--- config.mk ---
export PLATFORM = ihp-sg13g2
export DESIGN_NAME = config_chain_loader_flat
export DESIGN_NICKNAME = d
export VERILOG_FILES = /design/src/rtl/config_chain_loader_if.sv /design/src/rtl/config_chain_loader.sv /design/src/flat_wrapper.sv
export SDC_FILE = /design/constraint.sdc
export NUM_CORES = 1
export LEC_CHECK = 0
export BUFFER_PORTS_ARGS = -buffer_cell sg13g2_buf_4
export CORE_MARGIN = 25
export CORE_UTILIZATION = 55
export CTS_CLUSTER_SIZE = 4
export DETAILED_ROUTE_END_ITERATION = 8
export GPL_ROUTABILITY_DRIVEN = 0
export PLACE_DENSITY = 0.82
export SLEW_MARGIN = 20
export SYNTH_ARGS = -nofsm -noshare
export SYNTH_HDL_FRONTEND = slang
export SYNTH_SLANG_ARGS = --single-unit
--- constraint.sdc ---
create_clock -name clock -period 1.75 [get_ports clock]
set_input_delay 0.0875 -clock clock [delete_from_list [all_inputs] [get_ports clock]]
set_output_delay 0.0875 -clock clock [all_outputs]
set_load 0.05 [all_outputs]
--- src/rtl/config_chain_loader_if.sv ---
// config_chain_loader_if: valid/ready word handshake between a bitstream source and config_chain_loader.
interface config_chain_loader_if #(
   parameter int DATA_WIDTH = 8
);
   logic [DATA_WIDTH-1:0] data_in;
   logic                  data_valid;
   logic                  data_ready;
   modport master (output data_in, data_valid, input data_ready);
   modport slave  (input data_in, data_valid, output data_ready);
endinterface

--- src/rtl/config_chain_loader.sv ---
// config_chain_loader: shifts handshake words LSB-first into the fabric config chain, exactly CHAIN_LENGTH bits.
// Defining CONFIG_CRC_EN adds a trailing CRC-8 word check (CHECK state, error flag).
module config_chain_loader #(
   parameter int DATA_WIDTH   = 8,
   parameter int CHAIN_LENGTH = 64,
   parameter int COUNT_WIDTH  = 16
) (
   input  logic                 clock,
   input  logic                 nreset,
   input  logic                 start,
   config_chain_loader_if.slave bus,
   output logic                 config_enable,
   output logic                 config_out,
   output logic                 busy,
   output logic                 done,
   output logic                 error
);
   localparam int WW = $clog2(DATA_WIDTH + 1);
`ifdef CONFIG_CRC_EN
   typedef enum logic [2:0] {IDLE, LOAD, SHIFT, DONE, CHECK} state_t;
`else
   typedef enum logic [1:0] {IDLE, LOAD, SHIFT, DONE} state_t;
`endif
   state_t                  state_q, state_d;
   logic [COUNT_WIDTH-1:0]  cnt_q, cnt_d;
   logic [WW-1:0]           wcnt_q, wcnt_d;
   logic [DATA_WIDTH-1:0]   shreg_q, shreg_d;
   logic                    done_q, done_d;
`ifdef CONFIG_CRC_EN
   logic [7:0]              crc_q, crc_d;
   logic                    error_q, error_d;
   assign bus.data_ready = (state_q == LOAD) || (state_q == CHECK);
   assign busy           = (state_q == LOAD) || (state_q == SHIFT) || (state_q == CHECK);
   assign error          = error_q;
`else
   assign bus.data_ready = (state_q == LOAD);
   assign busy           = (state_q == LOAD) || (state_q == SHIFT);
   assign error          = 1'b0;
`endif
   assign config_enable = (state_q == SHIFT);
   assign config_out    = (state_q == SHIFT) ? shreg_q[0] : 1'b0;
   assign done          = done_q;
   always_comb begin
      state_d = state_q;
      cnt_d   = cnt_q;
      wcnt_d  = wcnt_q;
      shreg_d = shreg_q;
      done_d  = done_q;
`ifdef CONFIG_CRC_EN
      crc_d   = crc_q;
      error_d = error_q;
`endif
      case (state_q)
         IDLE, DONE: if (start) begin
            state_d = LOAD;
            cnt_d   = '0;
            done_d  = 1'b0;
`ifdef CONFIG_CRC_EN
            crc_d   = 8'h00;
            error_d = 1'b0;
`endif
         end
         LOAD: if (bus.data_valid) begin
            shreg_d = bus.data_in;
            wcnt_d  = '0;
            state_d = SHIFT;
         end
         SHIFT: begin
            shreg_d = shreg_q >> 1;
            cnt_d   = cnt_q + 1'b1;
            wcnt_d  = wcnt_q + 1'b1;
`ifdef CONFIG_CRC_EN
            crc_d   = {crc_q[6:0], 1'b0} ^ ((crc_q[7] ^ shreg_q[0]) ? 8'h07 : 8'h00);
`endif
            // The chain-length limit wins over the word boundary, dropping any unused word bits.
            if (cnt_d == COUNT_WIDTH'(CHAIN_LENGTH)) begin
`ifdef CONFIG_CRC_EN
               state_d = CHECK;
`else
               state_d = DONE;
               done_d  = 1'b1;
`endif
            end else if (wcnt_d == WW'(DATA_WIDTH)) begin
               state_d = LOAD;
            end
         end
`ifdef CONFIG_CRC_EN
         CHECK: if (bus.data_valid) begin
            error_d = (bus.data_in[7:0] != crc_q);
            done_d  = 1'b1;
            state_d = DONE;
         end
`endif
         default: state_d = IDLE;
      endcase
   end
   always_ff @(posedge clock or negedge nreset) begin
      if (!nreset) begin
         state_q <= IDLE;
         cnt_q   <= '0;
         wcnt_q  <= '0;
         shreg_q <= '0;
         done_q  <= 1'b0;
`ifdef CONFIG_CRC_EN
         crc_q   <= 8'h00;
         error_q <= 1'b0;
`endif
      end else begin
         state_q <= state_d;
         cnt_q   <= cnt_d;
         wcnt_q  <= wcnt_d;
         shreg_q <= shreg_d;
         done_q  <= done_d;
`ifdef CONFIG_CRC_EN
         crc_q   <= crc_d;
         error_q <= error_d;
`endif
      end
   end
endmodule

--- src/flat_wrapper.sv ---
// flat-port wrapper written by rule: the top's interface ports become plain ports
module config_chain_loader_flat 
#(
   parameter int DATA_WIDTH   = 8,
   parameter int CHAIN_LENGTH = 64,
   parameter int COUNT_WIDTH  = 16
)
  (clock, nreset, start, config_enable, config_out, busy, done, error, bus_data_in, bus_data_valid, bus_data_ready);
  config_chain_loader_if #(.DATA_WIDTH(DATA_WIDTH)) bus_i ();
  input  logic clock;
  input  logic nreset;
  input  logic start;
  output logic config_enable;
  output logic config_out;
  output logic busy;
  output logic done;
  output logic error;
  input wire logic [$bits(bus_i.data_in)-1:0] bus_data_in;
  input wire logic [$bits(bus_i.data_valid)-1:0] bus_data_valid;
  output wire logic [$bits(bus_i.data_ready)-1:0] bus_data_ready;
  assign bus_i.data_in = bus_data_in;
  assign bus_i.data_valid = bus_data_valid;
  assign bus_data_ready = bus_i.data_ready;
  config_chain_loader #(.DATA_WIDTH(DATA_WIDTH), .CHAIN_LENGTH(CHAIN_LENGTH), .COUNT_WIDTH(COUNT_WIDTH)) u_core (.clock(clock), .nreset(nreset), .start(start), .bus(bus_i), .config_enable(config_enable), .config_out(config_out), .busy(busy), .done(done), .error(error));
endmodule
# After elaboration in Yosys (flattened, before gate mapping)
# Index checks and enable logic that the tools add are counted.
[word_totals] register_bits=31 output_inout_bits=6 wordCells=40
[op_classes] addsub=2 eq_ne=9 n_mux=15 reduce_logical=9
[op_table] operator="$pmux 16 s2" n=1
[op_table] operator="$add 16x1->16 const B" n=1
[op_table] operator="$eq 16x7->1 const B" n=1
[op_table] operator="$mux 16" n=1
[op_table] operator="$pmux 8 s2" n=1
[op_table] operator="$mux 2" n=4
[op_table] operator="$mux 8" n=1
[op_table] operator="$pmux 4 s2" n=1
[op_table] operator="$pmux 2 s3" n=1
[op_table] operator="$reduce_and 3->1" n=2
[op_table] operator="$add 4x1->4 const B" n=1
[op_table] operator="$eq 2x2->1 const B" n=2
[op_table] operator="$eq 4x4->1 const B" n=1
[op_table] operator="$mux 4" n=1
[op_table] operator="$ne 2x2->1 const B" n=2
[op_table] operator="$reduce_and 2->1" n=2
[op_table] operator="$reduce_bool 2->1" n=2
[op_table] operator="$mux 1" n=3
[op_table] operator="$ne 3x1->1 const B" n=1
[op_table] operator="$eq 2x1->1 const B" n=1
[op_table] operator="$logic_not 2->1" n=1
[op_table] operator="$ne 2x1->1 const B" n=1
[op_table] operator="$pmux 1 s2" n=1
[op_table] operator="$reduce_or 2->1" n=1
[op_table] operator="$logic_or 1x1->1" n=1

# Longest topological paths before layout
# Gate-level depths: netlist (run 1).
[depth] word_depth=5 depth_mapped=7

# Worst setup path before layout (run 1)
# No wires, ideal clock.
[synth_path] path_type="register to register" startpoint="register u_core.state_q[1]" endpoint="register u_core.cnt_q[7]" setup_time_ns=0.118 t_arrival_ns=1.064 setup_slack_ns=0.568 path_stages_with_launch=6 path_buffers=1 period_less_slack_ns=1.182 cell_sequence="dfrbpq_1 > buf_4 > xor2_1 > nor2_2 > nor2b_1 > mux2_1"
[synth_between] elab_chain_len=4 word_cells_on_any_way=8 classes_between="3 x eq/ne; 1 x mux; 4 x reduce/logical"
[synth_lines] element="start, declared" line_no="config_chain_loader.sv:24" text="state_t state_q, state_d;"
[synth_lines] element="start signal, assigned" line_no="config_chain_loader.sv:109" text="state_q <= state_d;"
[synth_lines] element="$eq 2x2->1 or $logic_not 2->1 (tied branches)" line_no="config_chain_loader.sv:53" text="case (state_q)"
[synth_lines] element="$reduce_or 2->1" line_no="config_chain_loader.sv:53"
[synth_lines] element="$ne 2x2->1 (no source line) or $reduce_bool 2->1 (tied branches)"
[synth_lines] element="$reduce_and 2->1 (no source line)"
[synth_lines] element="end signal, assigned" line_no="config_chain_loader.sv:110" text="cnt_q <= cnt_d;"
[synth_lines] element="end, declared" line_no="config_chain_loader.sv:25" text="logic [COUNT_WIDTH-1:0] cnt_q, cnt_d;"
# Parallel ways exist; a longest one is shown, timed or not.
# A chain may end at the register's enable or synchronous reset.

# Worst setup path in the final report (run 1)
[layout_path] startpoint="register u_core.state_q[0]" endpoint="output config_out"
[layout_between] elab_chain_len=2
[layout_lines] element="$eq 2x2->1" line_no="config_chain_loader.sv:41" text="assign config_out = (state_q == SHIFT) ? shreg_q[0] : 1'b0;"
[layout_lines] element="$mux 1" line_no="config_chain_loader.sv:41"
[layout_lines] element="end, declared" line_no="flat_wrapper.sv:14" text="output logic config_out;"
# No other way between the ends.

==> results of run 1 <==
worst min path at each step:
stage | start | end | depth (start not counted) | slack, ns
after floorplan | nreset | u_core.cnt_q[0]$_DFFE_PN0P_ | 0 | 0.18
after global placement | u_core.wcnt_q[2]$_DFFE_PN0P_ | u_core.wcnt_q[2]$_DFFE_PN0P_ | 1 | 0.29
after detailed placement | nreset | u_core.cnt_q[3]$_DFFE_PN0P_ | 1 | 0.30
after CTS | nreset | u_core.cnt_q[3]$_DFFE_PN0P_ | 1 | 0.08
after global routing | nreset | u_core.cnt_q[2]$_DFFE_PN0P_ | 1 | 0.07
final | nreset | u_core.cnt_q[5]$_DFFE_PN0P_ | 1 | 0.08
registers in the layout (all words and copies together), names as in the netlist:
name / flops
u_core.wcnt_q: 4
u_core.cnt_q: 16
u_core.done: 1
u_core.state_q: 2
u_core.shreg_q: 8
synth_stat cells:
library cell | number | area share [%]
nand3_1 | 8 | 2.4
nor4_2 | 1 | 0.71
nand4_1 | 3 | 1.1
nor2b_1 | 4 | 1.2
xor2_1 | 1 | 0.47
nor2_2 | 1 | 0.35
o21ai_1 | 24 | 7.1
buf_4 | 3 | 1.4
or3_2 | 2 | 0.94
tielo | 1 | 0.24
or2_1 | 1 | 0.29
xnor2_1 | 1 | 0.47
nor4_1 | 2 | 0.71
nand2_1 | 14 | 3.3
or4_1 | 3 | 1.4
nand2b_2 | 1 | 0.47
a22oi_1 | 8 | 2.8
buf_8 | 1 | 0.77
and4_1 | 1 | 0.47
or3_1 | 3 | 1.2
nor2_1 | 15 | 3.5
a21o_1 | 1 | 0.41
buf_2 | 1 | 0.29
a21oi_1 | 9 | 2.7
dfrbpq_1 | 31 | 49
inv_1 | 10 | 1.8
nand3b_1 | 2 | 0.83
buf_1 | 3 | 0.71
or2_2 | 1 | 0.35
mux2_1 | 16 | 9.4
nand2b_1 | 2 | 0.59
nor3_1 | 5 | 1.5
and2_1 | 3 | 0.88
critical path: stages, from the launching register on:
cell and delay [ns]:
dfrbpq_1 0.24, nand2b_2 0.14, inv_1 0.12, buf_1 0.23, and2_1 0.14, buf_4 0.12
stage by stage:
| step | util, % | setup slack [ns] |
|---|---|---|
| after CTS | 64.63 | 0.4315 |
| after global placement | 62.06 | 0.6215 |
| after global routing | 64.63 | 0.3414 |
| after floorplan | - | 0.5677 |
| after detailed placement | 62.06 | 0.5472 |
| final | 64.63 | 0.4469 |
layer usage:
metal,up-vias,GRT usage (%)
Metal1,726,-
Metal2,672,13.05
Metal3,34,7.156
Metal4,0,0
Metal5,-,0
area by class of cell:
class | instances | area, um2 | area share, %
Timing Repair Buffer | 27 | 313.9 | 9.149
Inverter | 10 | 54.43 | 1.586
Clock buffer | 9 | 130.6 | 3.808
Tie cell | 1 | 7.258 | 0.2115
Clock inverter | 1 | 5.443 | 0.1586
Multi-Input combinational cell | 132 | 1401 | 40.82
Sequential cell | 31 | 1519 | 44.26
logic make-up (layout without fill, tap and decap cells):
logic type                after synthesis  after routing  synth area share (%)
DFF                                    31             31                 49.33
and+or+nand+nor                        72             72                 22.16
buffers and inverters                  18             47                 4.950
other                                   1              1                0.2357
AOI/OAI and AO/OA                      42             42                 12.96
muxes                                  16             16                 9.429
xor gates and xnor gates                2              2                0.9429
power breakdown:
part           internal, mW  total (mW)  switching (mW)
clock                 0.189       0.350           0.161
sequential             1.21        1.30          0.0974
combinational         0.295       0.692           0.397
total                  1.69        2.35           0.655
==> key figures, run 1 <==
Critical path
  • Maximum fanout along the worst path: 8
  • CP Capture Point: config_out
  • Arr. time, crit path: 1.22 ns
  • Beginning of the critical path: u_core.state_q[0]$_DFFE_PN0P_
  • RR Endpoint: u_core.cnt_q[14]$_DFFE_PN0P_
  • Reg-to-reg critical path startpoint: u_core.state_q[0]$_DFFE_PN0P_
  • Critical Path Source Type: register
  • WS Path Type: register to primary output
  • Worst Reg-to-Reg Cells: 5
  • Req. time, crit path: 1.66 ns
  • Reg2reg setup slack: 0.49 ns
  • Critical Path Sink Type: primary output

Timing
  • Slew Limit Fails: 0
  • Final hold slack: 0.08321 ns
  • Period utilization: 74.46%
  • Max Clk Rate: 767.4 MHz
  • Slew @ Worst Pin: 0.3578 ns
  • Setup TNS Final: 0 ns
  • Hold Vio Cnt, Final: 0
  • Pins over their fanout limit: 0
  • Relative slew slack: a little under nine tenths
  • Fin crit period: about 1.3 ns
  • RSZ-0062 raised after global routing: false
  • Skew final: 0.001850 ns
  • Endpoints failing setup: 0

Global routing
  • Initial antenna violation count: 0
  • Vias in the first global route: ~1400
  • First-pass GRT wire length: 8.654 mm
  • GRT overflow: 0
  • Pin count of the biggest net entering global routing: 9
  • Total track usage: 4.878%

Synthesis
  • Syn Std Cell Area: 3079 um2
  • YS warnings: 1
  • Syn Nets: ~190
  • Sequential fraction of the synthesis area: 49.33%
  • FF+latch count, synth: 31
  • Mean area per synthesized cell: 16.92 um2
  • Yosys cell types: 33
  • Gate Count Post-Synth: between 150 and 200

Detailed routing
  • Antenna-violating nets left: 0
  • DRC errors left: 0
  • Metal4 routed WL: 161 um
  • Wire length per cell: between 20 and 30 um
  • DRT Metal2 WL: 2.980 mm
  • WL Metal3: 2.173 mm
  • Top sig layer: Metal4
  • Initial DRC count: 110
  • WL final: 5.315 mm
  • Vias: 1432
  • Vias/cell: 6.787
  • Pre-antenna DRT Iters: 5

Clock network
  • H-Tree Level Count: 3
  • Clock slew at reported path FFs: 0.04 ns
  • CTS tree: done
  • CTS Buf Count: 9
  • Clock Tree Buf Depth: 2
  • Resize count post-CTS: 0
  • Worst skew pair latency: 0.21 ns
  • # hold bufs at CTS: 0
  • Number of setup buffers added after CTS: 0
  • Root Buffer: buf_4
  • Clk sinks: 31

Layout
  • Area grow syn2layout: 11.43%
  • Final std cells w/o fill: between 200 and 250
  • Share of layout cells above drive strength 1: 15.17%
  • ANT cells: 0
  • Most common cell after layout, fill and taps aside: dfrbpq_1
  • Fill cells: 268
  • Most frequent cells in the layout: dfrbpq_1 (31), buf_4 (25), o21ai_1 (24)
  • Design area: 3431 um2
  • Nets: 224

Floorplanning
  • Die Ht: 124.8 um
  • Area of the die: 15580 um2
  • Starting Density: 58.00%
  • Core area: 5309 um2
  • Ports: 18
  • DIE WIDTH: 124.8 um
  • Std-Cell Rows: 19
  • Tap cells: 0

Placement
  • DP HPWL: 4.051 mm
  • Placed cells: roughly 200
  • Placed cell area: roughly 3300 um2
  • Port bufs: 16

Power
  • Total chip power: 2.347 mW
  • LEAKAGE: 135.9 nW
  • Worst IR drop on VDD: 4.597 mV
  • Power Dens Cells: around 700 nW/um2

Worst hold path
  • HP Class: primary input to asynchronous set/reset pin

Run
  • Max-capacitance violation count: 0

Run status
  • Status: finished clean
(Power assumes the default switching activity.)
==> inputs of run 2 (changes only) <==
==> constraint.sdc (replaced) <==
create_clock -name clock -period 1.3 [get_ports clock]
set_input_delay 0.065 -clock clock [delete_from_list [all_inputs] [get_ports clock]]
set_output_delay 0.065 -clock clock [all_outputs]
set_load 0.05 [all_outputs]
==> key figures, run 2 (synthesized netlist as in run 1, its figures left out) <==
Clock network
  • # hold bufs at CTS: 0 (unchanged)
  • H-Tree Level Count: 3 (unchanged)
  • Clk sinks: 31 (unchanged)
  • CTS tree: done (unchanged)
  • Number of setup buffers added after CTS: 0 (unchanged)
  • Worst skew pair latency: 0.22 ns (was 0.21 ns)
  • Root Buffer: buf_4 (unchanged)
  • CTS Buf Count: 9 (unchanged)
  • Clock Tree Buf Depth: 2 (unchanged)
  • Clock slew at reported path FFs: 0.04 ns (about the same)
  • Resize count post-CTS: 0 (unchanged)

Floorplanning
  • Ports: 18 (unchanged)
  • DIE WIDTH: 124.8 um (unchanged)
  • Starting Density: 58.00% (unchanged)
  • Tap cells: 0 (unchanged)
  • Die Ht: 124.8 um (unchanged)
  • Core area: 5309 um2 (unchanged)
  • Area of the die: 15580 um2 (unchanged)
  • Std-Cell Rows: 19 (unchanged)

Layout
  • ANT cells: 0 (unchanged)
  • Biggest registers after layout: u_core.cnt_q x16, u_core.shreg_q x8, u_core.wcnt_q x4 (unchanged)
  • Nets: 225 (was 224)
  • Share of layout cells above drive strength 1: 16.04% (was 15.17%)
  • Most frequent cells in the layout: dfrbpq_1 (31), buf_4 (26), o21ai_1 (24) (was dfrbpq_1 (31), buf_4 (25), o21ai_1 (24))
  • Reg with most FFs: u_core.cnt_q (unchanged)
  • Area grow syn2layout: 11.96% (was 11.43%)
  • Max FFs per register: 16 (unchanged)
  • Most common cell after layout, fill and taps aside: dfrbpq_1 (unchanged)

Placement
  • DP HPWL: 4.001 mm (was 4.051 mm)
  • Port bufs: 16 (unchanged)

Worst hold path
  • HP Class: primary input to asynchronous set/reset pin (unchanged)

Detailed routing
  • WL final: 5.279 mm (was 5.315 mm)
  • Initial DRC count: 126 (was 110)
  • Wire length per cell: 24.90 um (was 25.19 um)
  • Vias: 1437 (was 1432)
  • Pre-antenna DRT Iters: 4 (was 5)
  • WL Metal3: 2.242 mm (was 2.173 mm)
  • Top sig layer: Metal4 (unchanged)
  • Antenna-violating nets left: 0 (unchanged)
  • Vias/cell: 6.778 (was 6.787)
  • Metal4 routed WL: 215 um (was 161 um)
  • DRT Metal2 WL: 2.820 mm (was 2.980 mm)
  • DRC errors left: 0 (unchanged)

Critical path
  • CP most frequent cell: buf_4
  • Crit path largest cell delay: 0.24 ns (about the same)
  • Critical Path Source Type: register (unchanged)
  • Reg-to-reg critical path startpoint: u_core.state_q[0]$_DFFE_PN0P_ (unchanged)
  • CP max stage cell: dfrbpq_1 (unchanged)
  • Cell Chain, Critical Path: nand2b_2 -> inv_2 -> buf_4 -> and2_1 -> buf_4 (was nand2b_2 -> inv_1 -> buf_1 -> and2_1 -> buf_4)
  • Critical Path Sink Type: primary output (unchanged)
  • Reg2reg setup slack: 0.13 ns (was 0.49 ns)
  • Maximum fanout along the worst path: 8 (unchanged)
  • RR Endpoint: u_core.shreg_q[2]$_DFFE_PN0P_ (was u_core.cnt_q[14]$_DFFE_PN0P_)
  • Arr. time, crit path: 1.11 ns (was 1.22 ns)
  • Req. time, crit path: 1.24 ns (was 1.66 ns)
  • Worst Reg-to-Reg Cells: 4 (was 5)
  • WS Path Type: register to primary output (unchanged)

Timing
  • Pins over their fanout limit: 0 (unchanged)
  • RSZ-0062 raised after global routing: false (unchanged)
  • Fin crit period: 1.178 ns
  • Final hold slack: 0.04455 ns (was 0.08321 ns)
  • Period utilization: 90.62%
  • Relative slew slack: 89.02% (was 85.73%)
  • Setup TNS Final: 0 ns (unchanged)
  • Hold Vio Cnt, Final: 0 (unchanged)
  • Skew final: 0.004163 ns (was 0.001850 ns)
  • Max Clk Rate: between 800 and 900 MHz
  • Endpoints failing setup: 0 (unchanged)
  • Slew @ Worst Pin: 0.2752 ns (was 0.3578 ns)
  • Slew Limit Fails: 0 (unchanged)

Run status
  • Status: finished clean (unchanged)

Power
  • LEAKAGE: 137.5 nW (was 135.9 nW)
  • Worst IR drop on VDD: 6.890 mV (was 4.597 mV)
  • Power Dens Cells: 917.1 nW/um2 (was 683.9 nW/um2)

Global routing
  • Total track usage: 4.930% (was 4.878%)
  • Pin count of the biggest net entering global routing: 9 (unchanged)
  • Vias in the first global route: 1355 (was 1426)
  • First-pass GRT wire length: 8.604 mm (was 8.654 mm)
  • GRT overflow: 0 (unchanged)
  • Initial antenna violation count: 0 (unchanged)

Run
  • Max-capacitance violation count: 0 (unchanged)
==> run 2: cell types whose count changed in the layout (fill, tap and decap cells not counted) <==
cell	previous run	this run
buf_4	25	26
inv_1	11	10
inv_2	0	1
==> run 2: report_power, final <==
part	switching [mW]	internal, mW
logic	0.534	0.405
clock network	0.213	0.255
registers	0.130	1.63
==> run 2: critical path, delay by kind of cell (launching register included) <==
kind                   cells  cell delay (ns)
buffers and inverters      3             0.35
and+or+nand+nor            2             0.30
DFF                        1             0.24
==> run 2: worst max path at each step <==
stage	start	end	slack [ns]	cells past startpoint
2_1_floorplan	u_core.state_q[1]$_DFFE_PN0P_	u_core.cnt_q[7]$_DFFE_PN0P_	0.12	5
3_3_place_gp	u_core.cnt_q[1]$_DFFE_PN0P_	u_core.done$_DFFE_PN0P_	0.17	4
3_5_place_dp	u_core.state_q[0]$_DFFE_PN0P_	u_core.cnt_q[10]$_DFFE_PN0P_	0.13	6
4_1_cts	u_core.state_q[0]$_DFFE_PN0P_	config_out	0.02	5
5_1_grt	u_core.state_q[0]$_DFFE_PN0P_	config_out	0.03	5
6_report	u_core.state_q[0]$_DFFE_PN0P_	config_out	0.12	5
==> run 2: layer usage <==
metal   vias to the layer above  track usage [%]
Metal5                        -                0
Metal4                        0                0
Metal3                       48            7.179
Metal1                      731                -
Metal2                      658            13.26
==> run 2: metrics by stage <==
stage / area [um2] / setup WS [ns] / util (%) / cells / power (mW)
3_3_place_gp: 3304 / 0.1663 / 62.24 / 202 / 2.641
2_1_floorplan: 3079 / 0.1177 / - / 182 / 2.449
3_5_place_dp: 3304 / 0.1279 / 62.24 / 202 / 2.694
4_1_cts: 3440 / 0.02191 / 64.80 / 212 / 3.165
5_1_grt: 3447 / 0.02967 / 64.94 / 212 / 3.320
6_report: 3447 / 0.1220 / 64.94 / 212 / 3.162
==> run 2: final cells by class <==
class | count | area (um2)
Fill cell | 262 | 1862
Sequential cell | 31 | 1519
Multi-Input combinational cell | 132 | 1401
Timing Repair Buffer | 28 | 328.4
Clock buffer | 9 | 130.6
Inverter | 10 | 56.25
Tie cell | 1 | 7.258
Clock inverter | 1 | 5.443
==> inputs of run 3 (changes only) <==
--- a/config.mk
+++ b/config.mk
@@ -5,9 +5,10 @@
 export SDC_FILE = /design/constraint.sdc
 export NUM_CORES = 1
 export LEC_CHECK = 0
-export BUFFER_PORTS_ARGS = -buffer_cell sg13g2_buf_4
+export BUFFER_PORTS_ARGS = -buffer_cell sg13g2_buf_2
 export CORE_MARGIN = 25
 export CORE_UTILIZATION = 55
+export CTS_CLUSTER_DIAMETER = 40
 export CTS_CLUSTER_SIZE = 4
 export DETAILED_ROUTE_END_ITERATION = 8
 export GPL_ROUTABILITY_DRIVEN = 0
==> constraint.sdc (replaced) <==
create_clock -name clock -period 1.3 [get_ports clock]
set_input_delay 0.065 -clock clock [delete_from_list [all_inputs] [get_ports clock]]
set_output_delay 0.065 -clock clock [all_outputs]
set_load 0.02 [all_outputs]
==> key figures, run 3 (synthesized netlist as in run 1, its figures left out) <==
Global routing
  • GRT overflow: 0 (unchanged)
  • Vias in the first global route: 1368 (was 1355)
  • First-pass GRT wire length: 8.632 mm (was 8.604 mm)
  • Initial antenna violation count: 0 (unchanged)
  • Total track usage: 5.033% (was 4.930%)
  • Pin count of the biggest net entering global routing: 9 (unchanged)

Critical path
  • Crit path largest cell delay: 0.25 ns (was 0.24 ns)
  • CP max stage cell: nor4_2 (was dfrbpq_1)
  • Kind of cell adding the most delay to the critical path: simple AND/OR/NAND/NOR gates (was buffers and inverters)
  • Critical Path Sink Type: register (was primary output)
  • WS Path Type: register to register (was register to primary output)
  • Arr. time, crit path: 1.29 ns (was 1.11 ns)
  • Req. time, crit path: 1.37 ns (was 1.24 ns)
  • Maximum fanout along the worst path: 8 (unchanged)
  • Critical Path Source Type: register (unchanged)
  • CP bufs+invs: 1 (was 3)
  • Cell Chain, Critical Path: nand2b_2 -> buf_2 -> nor4_2 -> a22oi_1 -> o21ai_1 (was nand2b_2 -> inv_2 -> buf_4 -> and2_1 -> buf_4)

Detailed routing
  • Antenna-violating nets left: 0 (unchanged)
  • Pre-antenna DRT Iters: 4 (unchanged)
  • Vias: 1427 (was 1437)
  • DRC errors left: 0 (unchanged)
  • Wire length per cell: 25.32 um (was 24.90 um)
  • Initial DRC count: 134 (was 126)
  • WL final: 5.393 mm (was 5.279 mm)
  • Vias/cell: 6.700 (was 6.778)

Layout
  • ANT cells: 0 (unchanged)
  • Biggest registers after layout: u_core.cnt_q x16, u_core.shreg_q x8, u_core.wcnt_q x4 (unchanged)
  • Area grow syn2layout: 9.370% (was 11.96%)
  • Design area: 3368 um2 (was 3447 um2)
  • Layout Utilization: 63.43% (was 64.94%)
  • Max FFs per register: 16 (unchanged)
  • Share of layout cells above drive strength 1: 17.37% (was 16.04%)
  • Most frequent cells in the layout: dfrbpq_1 (31), o21ai_1 (24), buf_2 (21) (was dfrbpq_1 (31), buf_4 (26), o21ai_1 (24))
  • Most common cell after layout, fill and taps aside: dfrbpq_1 (unchanged)
  • Fill cells: 272 (was 262)
  • Final std cells w/o fill: 213 (was 212)
  • Reg with most FFs: u_core.cnt_q (unchanged)
  • Nets: 226 (was 225)

Timing
  • Period utilization: 93.95% (was 90.62%)
  • RSZ-0062 raised after global routing: false (unchanged)
  • Max Clk Rate: 818.8 MHz (was 848.9 MHz)
  • Slew Limit Fails: 0 (unchanged)
  • Hold Vio Cnt, Final: 0 (unchanged)
  • Fin crit period: 1.221 ns (was 1.178 ns)
  • Relative slew slack: 90.19% (was 89.02%)
  • Skew final: 0.005389 ns (was 0.004163 ns)
  • Final worst setup slack: 0.07870 ns (was 0.1220 ns)
  • Pins over their fanout limit: 0 (unchanged)
  • Setup TNS Final: 0 ns (unchanged)
  • Slew @ Worst Pin: 0.2460 ns (was 0.2752 ns)
  • Endpoints failing setup: 0 (unchanged)

Power
  • LEAKAGE: 137.9 nW (was 137.5 nW)
  • Power Dens Cells: 911.8 nW/um2 (was 917.1 nW/um2)
  • Worst IR drop on VDD: 9.243 mV (was 6.890 mV)

Run
  • Max-capacitance violation count: 0 (unchanged)

Clock network
  • Clk sinks: 31 (unchanged)
  • Clock slew at reported path FFs: 0.04 ns (about the same)
  • Root Buffer: buf_4 (unchanged)
  • CTS tree: done (unchanged)
  • CTS Buf Count: 9 (unchanged)
  • Clock Tree Buf Depth: 2 (unchanged)
  • Number of setup buffers added after CTS: 0 (unchanged)
  • H-Tree Level Count: 3 (unchanged)
  • Worst skew pair latency: 0.22 ns (about the same)

Placement
  • Placed cells: 203 (was 202)
  • DP HPWL: 4.141 mm (was 4.001 mm)
  • Port bufs: 16 (unchanged)
  • Placed cell area: 3230 um2 (was 3304 um2)
  • Worst slack at placement: 0.1117 ns (was 0.1279 ns)

Floorplanning
  • Area of the die: 15580 um2 (unchanged)
  • Tap cells: 0 (unchanged)
  • DIE WIDTH: 124.8 um (unchanged)
  • Ports: 18 (unchanged)
  • Core area: 5309 um2 (unchanged)
  • Std-Cell Rows: 19 (unchanged)
  • Die Ht: 124.8 um (unchanged)
  • Starting Density: 58.00% (unchanged)

Run status
  • Status: finished clean (unchanged)

Worst hold path
  • HP Class: primary input to register (was primary input to asynchronous set/reset pin)
## run 3: cell types whose count changed in the layout (fill, tap and decap cells not counted), sizes merged
cell / change
buf: +1
## run 3: timing repair
| item | 4_1_cts | 5_1_grt |
|---|---|---|
| setup endpoints to repair | 0 | 3 |
| resized for setup | 0 | 1 |
| hold buffers | 0 | 0 |
## run 3: layout make-up
cell class | count | area (um2) | area share (%)
Clock buffer | 9 | 130.6 | 3.879
Clock inverter | 1 | 5.443 | 0.1616
Inverter | 10 | 56.25 | 1.670
Multi-Input combinational cell | 132 | 1401 | 41.59
Sequential cell | 31 | 1519 | 45.10
Tie cell | 1 | 7.258 | 0.2155
Timing Repair Buffer | 29 | 248.6 | 7.381
## run 3: worst paths after layout
kind | end | slack [ns] | startpoint | cells past startpoint
hold reg to reg | u_core.done$_DFFE_PN0P_ | 0.30 | u_core.done$_DFFE_PN0P_ | 2
setup reg to reg | u_core.cnt_q[10]$_DFFE_PN0P_ | 0.08 | u_core.state_q[0]$_DFFE_PN0P_ | 5
hold / removal | u_core.shreg_q[7]$_DFFE_PN0P_ | 0.07 | bus_data_in[7] | 3
setup / recovery | u_core.cnt_q[10]$_DFFE_PN0P_ | 0.08 | u_core.state_q[0]$_DFFE_PN0P_ | 5
max in group asynchronous | u_core.cnt_q[0]$_DFFE_PN0P_ | 0.90 | nreset | 2
min in group asynchronous | u_core.cnt_q[15]$_DFFE_PN0P_ | 0.10 | nreset | 1
## run 3: power by group
part | switching (mW) | internal [mW]
Sequential | 0.140 | 1.62
Clock | 0.215 | 0.255
Combinational | 0.456 | 0.380
Total | 0.811 | 2.26
## run 3: per-layer routing
metal   global-route usage (%)  vias up  wire (um)
Metal4                       0        0        215
Metal1                       -      732          -
Metal3                   7.133       52       2207
Metal2                   13.79      643       2970
Metal5                       0        -          0
## run 3: worst min-delay path: stages
cell and delay [ns]:
buf_2 0.06, a22oi_1 0.07, o21ai_1 0.06
## run 3: per-stage QoR
step	power (mW)	hold slack, ns
2_1_floorplan	2.375	0.1620
3_3_place_gp	2.552	0.2810
3_5_place_dp	2.609	0.2875
4_1_cts	3.086	0.05325
5_1_grt	3.233	0.08309
6_report	3.071	0.06801
